<file path="src/rtl/line_burst_master.sv">
// Single-outstanding burst master: cache-line refills become read bursts and
// writebacks become write bursts. Optional BURST_PROTOCOL_CHECK_EN adds a sticky proto_err output.
package line_burst_master_pkg;
    typedef struct packed {
        logic        arvalid;
        logic [31:0] araddr;
        logic [3:0]  rlen;
        logic        rready;
        logic        awvalid;
        logic [31:0] waddr;
        logic [3:0]  wlen;
        logic        wvalid;
        logic [31:0] wdata;
        logic [3:0]  wstrb;
        logic        wlast;
        logic        bready;
    } bus_query_req_t;

    // rready here acknowledges the read address phase.
    typedef struct packed {
        logic        rready;
        logic        rvalid;
        logic [31:0] rdata;
        logic        rlast;
        logic        awready;
        logic        wready;
        logic        bvalid;
    } bus_query_resp_t;
endpackage

module line_burst_master
    import line_burst_master_pkg::*;
#(
    parameter int LINE_WORDS = 8,
    parameter int IDX_W      = (LINE_WORDS > 1) ? $clog2(LINE_WORDS) : 1
) (
    input  logic                    clk,
    input  logic                    rst_n,
    input  logic                    rd_req_valid,
    input  logic [31:0]             rd_req_addr,
    output logic                    rd_req_ready,
    output logic                    rd_data_valid,
    output logic [31:0]             rd_data,
    output logic [IDX_W-1:0]        rd_data_idx,
    output logic                    rd_data_last,
    input  logic                    wb_req_valid,
    input  logic [31:0]             wb_req_addr,
    input  logic [32*LINE_WORDS-1:0] wb_req_line,
    output logic                    wb_req_ready,
    output logic                    wb_done,
    output logic                    busy,
    output logic [113:0]            bus_req,
    input  logic [37:0]             bus_resp
`ifdef BURST_PROTOCOL_CHECK_EN
    ,
    output logic                    proto_err
`endif
);

    localparam int OFF_BITS = (LINE_WORDS > 1) ? $clog2(LINE_WORDS) + 2 : 2;
    localparam logic [31:0] ALIGN_MASK = ~((32'd1 << OFF_BITS) - 32'd1);
    localparam logic [IDX_W-1:0] LAST_IDX = IDX_W'(LINE_WORDS - 1);

    typedef enum logic [2:0] {
        IDLE    = 3'd0,
        RD_ADDR = 3'd1,
        RD_DATA = 3'd2,
        WR_ADDR = 3'd3,
        WR_DATA = 3'd4,
        WR_RESP = 3'd5
    } state_t;

    state_t                          state_q, state_d;
    logic [IDX_W-1:0]                cnt_q, cnt_d;
    logic [31:0]                     addr_q, addr_d;
    logic [LINE_WORDS-1:0][31:0]     buf_q;
    logic                            rd_valid_q, rd_last_q;
    logic [31:0]                     rd_data_q;
    logic [IDX_W-1:0]                rd_idx_q;

    bus_query_req_t  req_c;
    bus_query_resp_t resp;
    logic            buf_load, rd_beat, wb_done_c;

    assign resp = bus_resp;

    always_comb begin
        state_d      = state_q;
        cnt_d        = cnt_q;
        addr_d       = addr_q;
        req_c        = '0;
        rd_req_ready = 1'b0;
        wb_req_ready = 1'b0;
        wb_done_c    = 1'b0;
        rd_beat      = 1'b0;
        buf_load     = 1'b0;
        case (state_q)
            IDLE: begin
                // Writeback wins so a dirty victim leaves before its refill.
                if (wb_req_valid) begin
                    wb_req_ready = 1'b1;
                    buf_load     = 1'b1;
                    addr_d       = wb_req_addr & ALIGN_MASK;
                    cnt_d        = '0;
                    state_d      = WR_ADDR;
                end else if (rd_req_valid) begin
                    rd_req_ready = 1'b1;
                    addr_d       = rd_req_addr & ALIGN_MASK;
                    cnt_d        = '0;
                    state_d      = RD_ADDR;
                end
            end
            RD_ADDR: begin
                req_c.arvalid = 1'b1;
                req_c.araddr  = addr_q;
                req_c.rlen    = 4'(LINE_WORDS);
                if (resp.rready) state_d = RD_DATA;
            end
            RD_DATA: begin
                req_c.rready = 1'b1;
                if (resp.rvalid) begin
                    rd_beat = 1'b1;
                    cnt_d   = cnt_q + 1'b1;
                    if (cnt_q == LAST_IDX) state_d = IDLE;
                end
            end
            WR_ADDR: begin
                req_c.awvalid = 1'b1;
                req_c.waddr   = addr_q;
                req_c.wlen    = 4'(LINE_WORDS);
                if (resp.awready) state_d = WR_DATA;
            end
            WR_DATA: begin
                req_c.wvalid = 1'b1;
                req_c.wdata  = buf_q[cnt_q];
                req_c.wstrb  = 4'hF;
                req_c.wlast  = (cnt_q == LAST_IDX);
                if (resp.wready) begin
                    cnt_d = cnt_q + 1'b1;
                    if (cnt_q == LAST_IDX) state_d = WR_RESP;
                end
            end
            WR_RESP: begin
                req_c.bready = 1'b1;
                if (resp.bvalid) begin
                    wb_done_c = 1'b1;
                    state_d   = IDLE;
                end
            end
            default: state_d = IDLE;
        endcase
    end

    always_ff @(posedge clk or negedge rst_n) begin
        if (!rst_n) begin
            state_q    <= IDLE;
            cnt_q      <= '0;
            addr_q     <= '0;
            buf_q      <= '0;
            rd_valid_q <= 1'b0;
            rd_last_q  <= 1'b0;
            rd_data_q  <= '0;
            rd_idx_q   <= '0;
        end else begin
            state_q    <= state_d;
            cnt_q      <= cnt_d;
            addr_q     <= addr_d;
            if (buf_load) buf_q <= wb_req_line;
            rd_valid_q <= rd_beat;
            rd_last_q  <= rd_beat & (cnt_q == LAST_IDX);
            if (rd_beat) begin
                rd_data_q <= resp.rdata;
                rd_idx_q  <= cnt_q;
            end
        end
    end

    assign bus_req       = req_c;
    assign rd_data_valid = rd_valid_q;
    assign rd_data       = rd_data_q;
    assign rd_data_idx   = rd_idx_q;
    assign rd_data_last  = rd_last_q;
    assign wb_done       = wb_done_c;
    assign busy          = (state_q != IDLE);

`ifdef BURST_PROTOCOL_CHECK_EN
    logic proto_err_q;
    logic proto_evt;

    assign proto_evt = (resp.rvalid & (state_q != RD_DATA))
                     | (resp.bvalid & (state_q != WR_RESP))
                     | ((state_q == RD_DATA) & resp.rvalid & (resp.rlast != (cnt_q == LAST_IDX)));

    always_ff @(posedge clk or negedge rst_n) begin
        if (!rst_n)         proto_err_q <= 1'b0;
        else if (proto_evt) proto_err_q <= 1'b1;
    end

    assign proto_err = proto_err_q;
`else
    logic unused_rlast;
    assign unused_rlast = resp.rlast;
`endif

endmodule
</file>
<file path="config.mk">
export PLATFORM = ihp-sg13g2
export DESIGN_NAME = line_burst_master
export DESIGN_NICKNAME = d
export VERILOG_FILES = /design/src/rtl/line_burst_master.sv
export SDC_FILE = /design/constraint.sdc
export NUM_CORES = 1
export LEC_CHECK = 0
export BUFFER_PORTS_ARGS = -buffer_cell sg13g2_buf_2
export CAP_MARGIN = 25
export CORE_MARGIN = 24
export CORE_UTILIZATION = 45
export CTS_BUF_LIST = sg13g2_buf_8
export CTS_CLUSTER_SIZE = 4
export DETAILED_ROUTE_END_ITERATION = 16
export HOLD_SLACK_MARGIN = 0.1
export PLACE_DENSITY_LB_ADDON = 0.12
export SYNTH_ARGS = -nofsm -noshare
export SYNTH_HDL_FRONTEND = slang
export SYNTH_SLANG_ARGS = --single-unit
export TNS_END_PERCENT = 5
</file>
<file path="constraint.sdc">
create_clock -name clk -period 3.21 [get_ports clk]
set_input_delay 0.1605 -clock clk [delete_from_list [all_inputs] [get_ports clk]]
set_output_delay 0.1605 -clock clk [all_outputs]
set_load 0.02 [all_outputs]
</file>
==> results of run 1 <==
==> Yosys cell counts <==
library cell  number  area (um^2)
inv_1              6         32.7
buf_4             15          218
mux4_1            64         2440
nor3_1             2         18.1
or4_1              1         14.5
mux2_1           291         5280
nand3_1            4         36.3
nor2b_1           31          281
a21oi_1           86          780
buf_16            28         1270
and2_1            58          526
buf_2             11         99.8
nor3_2             3         49.0
buf_8             15          354
o21ai_1           11         99.8
or3_1              1         12.7
nand2b_1          37          336
a22oi_1            1         10.8
nor2_1            33          240
nor4_2             1         21.8
and2_2             1         10.9
buf_1             38          276
or2_1              1         9.07
nor2b_2            1         12.7
nor2_2             1         10.9
dfrbpq_1         326        16000
nand2_1           37          269
tielo              1         7.26
a21o_1             4         50.8
==> power by group <==
group,internal (mW),total [mW],switching (mW)
sequential,8.30,9.02,0.724
combinational,3.01,5.11,2.10
clock,2.57,3.87,1.31
==> how the worst max path moves through the flow <==
stage               startpoint     endpoint  slack, ps
floorplan           state_q[0]  bus_req[38]       2150
global placement      cnt_q[0]  bus_req[27]       1400
detailed placement    cnt_q[0]  bus_req[27]       1400
CTS                   cnt_q[0]  bus_req[27]       1020
global route          cnt_q[0]  bus_req[27]        940
finish                cnt_q[0]  bus_req[27]       1150
==> placed cells by master, fill, tap and decap left out, drive strengths merged, types with 32 or more instances in the layout <==
cell / count
nand2: 37
mux2: 291
a21oi: 86
and2: 59
dlygate4sd3: 344
nand2b: 37
dfrbpq: 326
nor2b: 32
buf: 764
mux4: 64
nor2: 34
==> per-stage QoR <==
| step | setup slack (ps) | cell area, um^2 | instances | utilization | power, mW |
|---|---|---|---|---|---|
| after global routing | 941 | 40600 | 2126 | 0.644 | 18.8 |
| final | 1150 | 40600 | 2126 | 0.644 | 18.0 |
| after CTS | 1020 | 40600 | 2126 | 0.644 | 18.0 |
| after floorplan | 2150 | 28800 | 1124 | - | 12.9 |
| after global placement | 1400 | 32300 | 1668 | 0.512 | 13.8 |
| after detailed placement | 1400 | 32300 | 1668 | 0.512 | 13.9 |
==> sequential cells by signal, indices dropped and copies added (netlist names) <==
register / cells
buf_q: 256
rd_data: 32
addr_q: 27
cnt_q: 3
rd_data_idx: 3
state_q: 3
rd_data_last: 1
rd_data_valid: 1
==> tightest hold or removal path, delay by kind of cell <==
family	cells	cell delay, ps
AND/OR/NAND/NOR	1	70
AO/OA/AOI/OAI	2	150
buffers and inverters	1	60
==> cell type report <==
cell class	instances	area [um^2]
tie	16	116
multi-input combinational	669	10500
clock buffer	113	2670
inverter	6	32.7
fill	2802	22400
timing repair buffer	995	11300
clock inverter	1	7.26
sequential	326	16000
==> logic make-up after synthesis <==
group / after synthesis
AO/OA/AOI/OAI: 102
buffers and inverters: 113
flip-flops: 326
multiplexers: 355
other: 1
AND/OR/NAND/NOR: 212
==> timing repair <==
| item | CTS | global route |
|---|---|---|
| setup buffers | 0 | 0 |
| hold buffers | 344 | 0 |
| hold endpoints to repair | 318 | 0 |
==> layer usage <==
metal   global-route usage  wire length [um]  vias to the layer above
Metal2               0.266             40800                     5751
Metal1                   -                 -                     6268
Metal3               0.173             34600                      230
Metal4             0.00342              1810                        0
Metal5                   0                 0                        -
==> impl_metrics.yaml, run 1 <==
outcome:
  status: "finished, violations left"
  violations: "fanout limit"
yosys:
  synthXorXnorAreaFrac: 0
  postSynthCellCount: 1109
  synth_compound_area_frac: 0.0328
  seq_area_frac_synth: 0.556
  ys_ff_latch: 326
  synth_simple_gate_area_share: 0.0643
  synth_area_per_cell_um2: 25.9
  synthMuxAreaShare: 0.269
  netlist_area_mm2: 0.0287
  ys_warn_count: 1
  synth_comb_area_leader: "multiplexers"
  ys_types: 29
critical_path:
  reg2reg_to: "buf_q[163]"
  crit_chain: "buf_1 -> buf_2 -> mux4_1 -> nand2_1 -> a21oi_1 -> buf_2"
  arrival_ps: 1900
  rr_startpoint: "state_q[1]"
  crit_path_start_kind: "flip-flop"
  crit_family: "buffers and inverters"
  rr_worst_depth: 7
  cp_common_cell: "buf_2"
  r2r_setup_slack_ps: 1430
  cp_slowest_stage_delay_ps: 330
  path_class: "flip-flop to output pin"
  critPathRequiredTime_ps: 3050
  worstSetupPathDepth: 6
  path_max_fanout: 8
  worstSetupEndpointType: "output pin"
  crit_slowest_cell: "dfrbpq_1"
  crit_buf_inv: 3
cts:
  worstSkewPairLatency_ps: 340
  cts_tree: "done"
  numCtsBuffers: 99
  cts_sinks: 326
  postCtsResizedCells: 0
  clkTransAtPathRegs_ps: 20
  cts_root_buf: "buf_8"
  cts_htree_levels: 4
  clockBufferDepth: 3
die:
  rows: 66
  fp.dieH_um: 301
  dieArea_mm2: 0.0904
  initial_core_util: 0.456
  ios: 517
  die_x_um: 301
  coreArea_mm2: 0.0630
  tap_cells: 0
route:
  viasPerCell: 5.76
  vias: 12200
  wl_mm: 77.2
  wl_per_cell_um: 36.3
  first_pass_iters: 4
  drc: 0
  first_iter_violations: 678
  final_antenna_net_count: 0
placed_design:
  port_buffers: 489
  place_congestion: 0.596
  dp_hpwl_mm: 56.3
layout:
  drive_above_1_share: 0.291
  insertedDiodeCount: 0
  area_delta_synth_final_pct: 41.1
  layout.nets: 2475
timing:
  fmax_mhz: 485
  tightest_slew_ps: 452
  relSlewSlack: 0.820
  grt_setup_unrepaired: "false"
  fanout_violations: 1
  setup_tns_ps: 0
  skew_ps: 10.8
  finalSetupViolations: 0
  hold_ws_ps: 140
  slew_viol_final: 0
  post-route-period-util: 0.642
  fin_crit_ps: 2060
  hold_violations: 0
global_routing:
  grt_remaining_overflow: 0
  grt_pass1_wl_mm: 109
  first_global_vias: 13500
  antenna_found_initial: 0
  grt_max_degree: 17
  grt_usage: 0.108
worst_hold_path:
  min_to: "addr_q[30]"
  hold_class: "input pin to flip-flop"
  hold_start: "rd_req_addr[30]"
  hold_path_depth: 4
job:
  maxCapViolations: 0
pwr:
  peakVddDrop_mv: 11.6
  power_density_mw_per_mm2: 444
  power_leakage_nw: 1820
(Power assumes the default switching activity.)
==> run 2, diff against run 1 <==
Clock period 3.21 ns to 1.69 ns, I/O delays scaled along.
==> impl_metrics.yaml, run 2 (synthesis results as in run 1) <==
outcome:
  status: "finished, violations left"
  violations: "fanout limit"
route:
  final_antenna_net_count: 0
  vias: 12400
  wl_mm: 78.1
  wl_metal2_mm: 40.7
  wl_metal4_mm: 2.12
  first_pass_iters: 5
  viasPerCell: 5.73
  wl_per_cell_um: 36.0
  first_iter_violations: 738
  drc: 0
  metal3_wirelength_mm: 35.2
global_routing:
  grt_busiest_layer: "Metal2"
  grt_util_metal4: 0.00541
  grt_pass1_wl_mm: 112
  grt_usage: 0.110
  grt_remaining_overflow: 0
  use_metal3: 0.178
  metal2_usage: 0.267
  antenna_found_initial: 0
  grt_max_degree: 17
  first_global_vias: 13900
die:
  initial_core_util: 0.456
  coreArea_mm2: 0.0630
  die_x_um: 301
  ios: 517
  rows: 66
  fp.dieH_um: 301
  tap_cells: 0
  dieArea_mm2: 0.0904
pwr:
  p_int_mw: 26.7
  peakVddDrop_mv: 10.2
  clkPwrFrac: 0.213
  p_sw_frac: 0.229
  power_density_mw_per_mm2: 838
  p_comb_frac: 0.292
  power_leakage_nw: 1800
  seq_power_share: 0.495
  power.switching_mw: 7.93
cts:
  clockBufferDepth: 3
  worstSkewPairLatency_ps: 340
  cts_tree: "done"
  cts_sinks: 326
  cts_htree_levels: 4
  numCtsBuffers: 99
  clkTransAtPathRegs_ps: 20
  cts_root_buf: "buf_8"
critical_path:
  path_max_fanout: 5
  cp-startpoint: "cnt_q[0]"
  r2r_setup_slack_ps: 260
  rr_startpoint: "state_q[0]"
  crit_buf_inv: 3
  rr_worst_depth: 6
  crit_path_start_kind: "flip-flop"
  crit_chain: "buf_4 -> buf_2 -> mux4_1 -> nand2b_1 -> a21oi_1 -> buf_2"
  cp_slowest_stage_delay_ps: 210
  path_class: "flip-flop to output pin"
  reg2reg_to: "rd_data[6]"
  crit_slowest_cell: "dfrbpq_1"
  crit_family: "buffers and inverters"
  arrival_ps: 1490
  worstSetupEndpointType: "output pin"
  cp_common_cell: "buf_2"
  critPathRequiredTime_ps: 1610
placed_design:
  place_congestion: 0.598
  dp_hpwl_mm: 57.5
  port_buffers: 489
timing:
  post-route-period-util: 0.929
  finalSetupViolations: 0
  skew_ps: 7.49
  fmax_mhz: 637
  setup_tns_ps: 0
  relSlewSlack: 0.863
  hold_violations: 0
  fin_crit_ps: 1570
  tightest_slew_ps: 343
  fanout_violations: 1
  grt_setup_unrepaired: "true"
  hold_ws_ps: 145
  slew_viol_final: 0
layout:
  final_common_cell: "buf_2"
  insertedDiodeCount: 0
  layout.nets: 2518
  multi_input_area_mm2: 0.0105
  largest_reg_flops: 256
  regArea_mm2: 0.0160
  top_register: "buf_q"
  fillers: 2737
  area_delta_synth_final_pct: 43.7
  drive_above_1_share: 0.314
  utilization: 0.655
  layout_common_cells: "526 x buf_2, 348 x dlygate4sd3_1, 325 x dfrbpq_1, 291 x mux2_1, 135 x buf_1"
worst_hold_path:
  hold_start: "bus_resp[1]"
  min_to: "cnt_q[0]"
  hold_path_depth: 5
  hold_class: "input pin to flip-flop"
job:
  maxCapViolations: 0
-- run 2: changes by cell type in the layout (fill, tap and decap cells not counted) --
cell / change
nand2_2: +1
nand2_1: -1
and2_2: +1
buf_1: -18
buf_8: +10
dlygate4sd3_1: +4
dfrbpq_2: +1
buf_16: +1
dfrbpq_1: -1
nor2b_1: -1
and2_1: -1
buf_2: +29
buf_4: +17
nor2b_2: +1
-- run 2: worst min-delay path: cells and delay by family --
kind,cells,cell delay (ps)
buffers and inverters,1,60
AO/OA/AOI/OAI,2,150
AND/OR/NAND/NOR,2,140
-- run 2: timing repair --
| item | CTS | global route |
|---|---|---|
| gates cloned | 0 | 0 |
| endpoints found under the hold margin | 322 | 0 |
| setup buffers | 0 | 0 |
| endpoints found under the setup margin | 9 | 53 |
| hold buffers | 348 | 0 |
| resized for setup | 4 | 16 |
| pin swaps | 0 | 1 |
-- run 2: routing by layer --
metal | vias to the layer above | part of all wire
Metal1 | 6364 | -
Metal2 | 5854 | 0.52
Metal3 | 217 | 0.45
Metal4 | 4 | 0.027
Metal5 | - | 0.00017
-- run 2: power by group through the flow --
stage                     logic (mW)  registers [mW]  clock network (mW)
after floorplan                 7.66            16.9                   0
after CTS                       10.1            17.1                7.39
after detailed placement        9.48            17.2                   0
final                           10.1            17.1                7.36
after global routing            10.9            17.5                7.78
after global placement          9.41            17.1                   0
-- run 2: cell type report --
class,instances,area share
Inverter,6,0.000791
Tie cell,16,0.00281
Timing Repair Buffer,1038,0.290
Sequential cell,326,0.387
Multi-Input combinational cell,669,0.255
Clock buffer,113,0.0646
Clock inverter,1,0.000176
-- run 2: per-stage QoR --
stage	total power, mW	std cells	instance area (um^2)	worst slack [ps]
floorplan	24.6	1124	28800	634
detailed placement	26.7	1707	32800	272
global route	36.1	2169	41300	-5.08
finish	34.6	2169	41300	120
global placement	26.6	1707	32800	282
CTS	34.6	2169	41200	10.3
-- run 2: worst max path at each step --
| stage | to | depth (start not counted) |
|---|---|---|
| after floorplan | buf_q[100] | 7 |
| after global placement | bus_req[33] | 6 |
| after detailed placement | rd_data[25] | 6 |
| after CTS | bus_req[10] | 6 |
| after global routing | bus_req[23] | 6 |
| final | bus_req[24] | 6 |
==> run 3, diff against run 2 <==
Settings changed: ABC_AREA set to 1.
==> impl_metrics.yaml, run 3 <==
outcome:
  status: "finished, violations left"
  violations: "fanout limit"
timing:
  fin_ws_ps: 56.4
  finalSetupViolations: 0
  fmax_mhz: 612
  grt_setup_unrepaired: "true"
  slew_viol_final: 0
  fanout_violations: 1
  fin_crit_ps: 1630
  relSlewSlack: 0.899
  tightest_slew_ps: 252
  setup_tns_ps: 0
  hold_ws_ps: 160
  post-route-period-util: 0.967
  hold_violations: 0
  skew_ps: 25.2
layout:
  final_area_mm2: 0.0420
  drive_above_1_share: 0.288
  layout.nets: 2841
  layout_common_cells: "543 x buf_2, 344 x dlygate4sd3_1, 325 x dfrbpq_1, 284 x mux2_1, 150 x buf_1"
  insertedDiodeCount: 0
  stdcell_count: 2492
  fillers: 2843
  utilization: 0.666
  top_register: "buf_q"
  multi_input_area_mm2: 0.0108
  largest_reg_flops: 256
  regArea_mm2: 0.0160
  area_delta_synth_final_pct: 45.5
  final_common_cell: "buf_2"
placed_design:
  dp_slack_ps: 241
  dp.cells: 2031
  dpl_cell_area_mm2: 0.0335
  dp_hpwl_mm: 62.5
  port_buffers: 489
  place_congestion: 0.581
critical_path:
  crit_family: "buffers and inverters"
  crit_path_start_kind: "flip-flop"
  arrival_ps: 1550
  critPathRequiredTime_ps: 1610
  path_max_fanout: 7
  cp_slowest_stage_delay_ps: 200
  cp_common_cell: "buf_2"
  path_class: "flip-flop to output pin"
  crit_slowest_cell: "dfrbpq_1"
  worstSetupEndpointType: "output pin"
  crit_chain: "buf_2 -> nand2_2 -> inv_2 -> buf_8 -> buf_2 -> buf_2 -> a22oi_1 -> nand3_1 -> nand2_1 -> nor2b_1 -> buf_2"
  crit_buf_inv: 6
die:
  ios: 517
  tap_cells: 0
  rows: 66
  dieArea_mm2: 0.0908
  fp.dieH_um: 301
  die_x_um: 301
  initial_core_util: 0.458
  coreArea_mm2: 0.0631
route:
  viasPerCell: 5.72
  first_pass_iters: 5
  final_antenna_net_count: 0
  first_iter_violations: 769
  drc: 0
  wl_per_cell_um: 33.8
  wl_mm: 84.3
  vias: 14200
yosys:
  ys_ff_latch: 326
  synth_area_per_cell_um2: 20.4
  seq_area_frac_synth: 0.553
  ys_types: 25
  synth_top_area_cell: "dfrbpq_1"
  yosysMostFrequentCell: "dfrbpq_1"
  postSynthCellCount: 1415
  ys_top_cells_by_area: "dfrbpq_1 55%, mux2_1 18%, nand2b_1 4.5%"
  synth_top_area_share: 0.553
  yosys_most_used_dff: "dfrbpq_1"
  ys_warn_count: 1
  synth_common_cells: "326 x dfrbpq_1, 284 x mux2_1, 144 x nand2b_1, 123 x nand3_1, 103 x nor2_1"
  netlist_area_mm2: 0.0289
cts:
  cts_root_buf: "buf_8"
  cts_sinks: 326
  cts_tree: "done"
  numCtsBuffers: 99
  clockBufferDepth: 3
  cts_htree_levels: 4
  worstSkewPairLatency_ps: 350
  clkTransAtPathRegs_ps: 30
global_routing:
  grt_pass1_wl_mm: 121
  first_global_vias: 15400
  grt_remaining_overflow: 0
  antenna_found_initial: 0
  grt_usage: 0.118
  grt_max_degree: 17
pwr:
  power.total_mw: 34.4
  power_leakage_nw: 1750
  power_density_mw_per_mm2: 820
  peakVddDrop_mv: 12.3
job:
  maxCapViolations: 0
worst_hold_path:
  hold_class: "input pin to flip-flop"
## run 3: changes by cell type in the layout (fill, tap and decap cells not counted), sizes merged, moves of 47 or more
| cell | previous run | this run |
|---|---|---|
| nand3 | 4 | 123 |
| nand2b | 37 | 144 |
| nor2 | 34 | 107 |
| mux4 | 64 | 0 |
| and2 | 59 | 0 |
| inv | 7 | 54 |
## run 3: final timing paths
| kind | start | endpoint | slack, ps | depth (start not counted) |
|---|---|---|---|---|
| max | cnt_q[1] | bus_req[17] | 60 | 11 |
| min | bus_resp[2] | state_q[1] | 160 | 7 |
| max reg2reg | state_q[0] | buf_q[224] | 180 | 9 |
| min reg2reg | rd_data_idx[0] | rd_data_idx[0] | 290 | 2 |
| max in group asynchronous | rst_n | rd_data[9] | 940 | 4 |
| min in group asynchronous | rst_n | buf_q[202] | 180 | 2 |
## run 3: what timing repair did
| action | in CTS | in global routing |
|---|---|---|
| pin swaps | 0 | 1 |
| resized for setup | 22 | 25 |
| hold buffers | 344 | 0 |
| setup buffers | 0 | 3 |
| setup endpoints to repair | 28 | 54 |
| hold endpoints to repair | 317 | 0 |
| cloned | 0 | 0 |
## run 3: worst reg2reg max path, delay by kind of cell (launching register included)
| family | cells | stage delay, ps |
|---|---|---|
| buffers and inverters | 5 | 600 |
| and+or+nand+nor | 3 | 400 |
| DFF | 1 | 230 |
| muxes | 1 | 190 |
## run 3: layer usage
metal   wire length, um  GRT usage
Metal5               60          0
Metal4             2940    0.00582
Metal3            37400      0.188
Metal2            43900      0.290
## run 3: logic make-up after synthesis
kind of cell,after synthesis,share of synthesized area
buffers and inverters,172,0.0759
muxes,284,0.178
other,1,0.000251
and+or+nand+nor,496,0.146
AOI/OAI and AO/OA,136,0.0459
DFF,326,0.553
## run 3: cell type report
cell class                      instances  area share
Sequential cell                       326       0.380
Timing Repair Buffer                 1067       0.290
Multi-Input combinational cell        916       0.256
Clock buffer                          113      0.0635
Inverter                               53     0.00730
Tie cell                               16     0.00276
Clock inverter                          1    0.000173
## run 3: report_power, final
group / total, mW / switching, mW / internal [mW]
registers: 17.0 / 1.33 / 15.7
clock network: 7.39 / 2.52 / 4.87
logic: 10.0 / 4.58 / 5.45
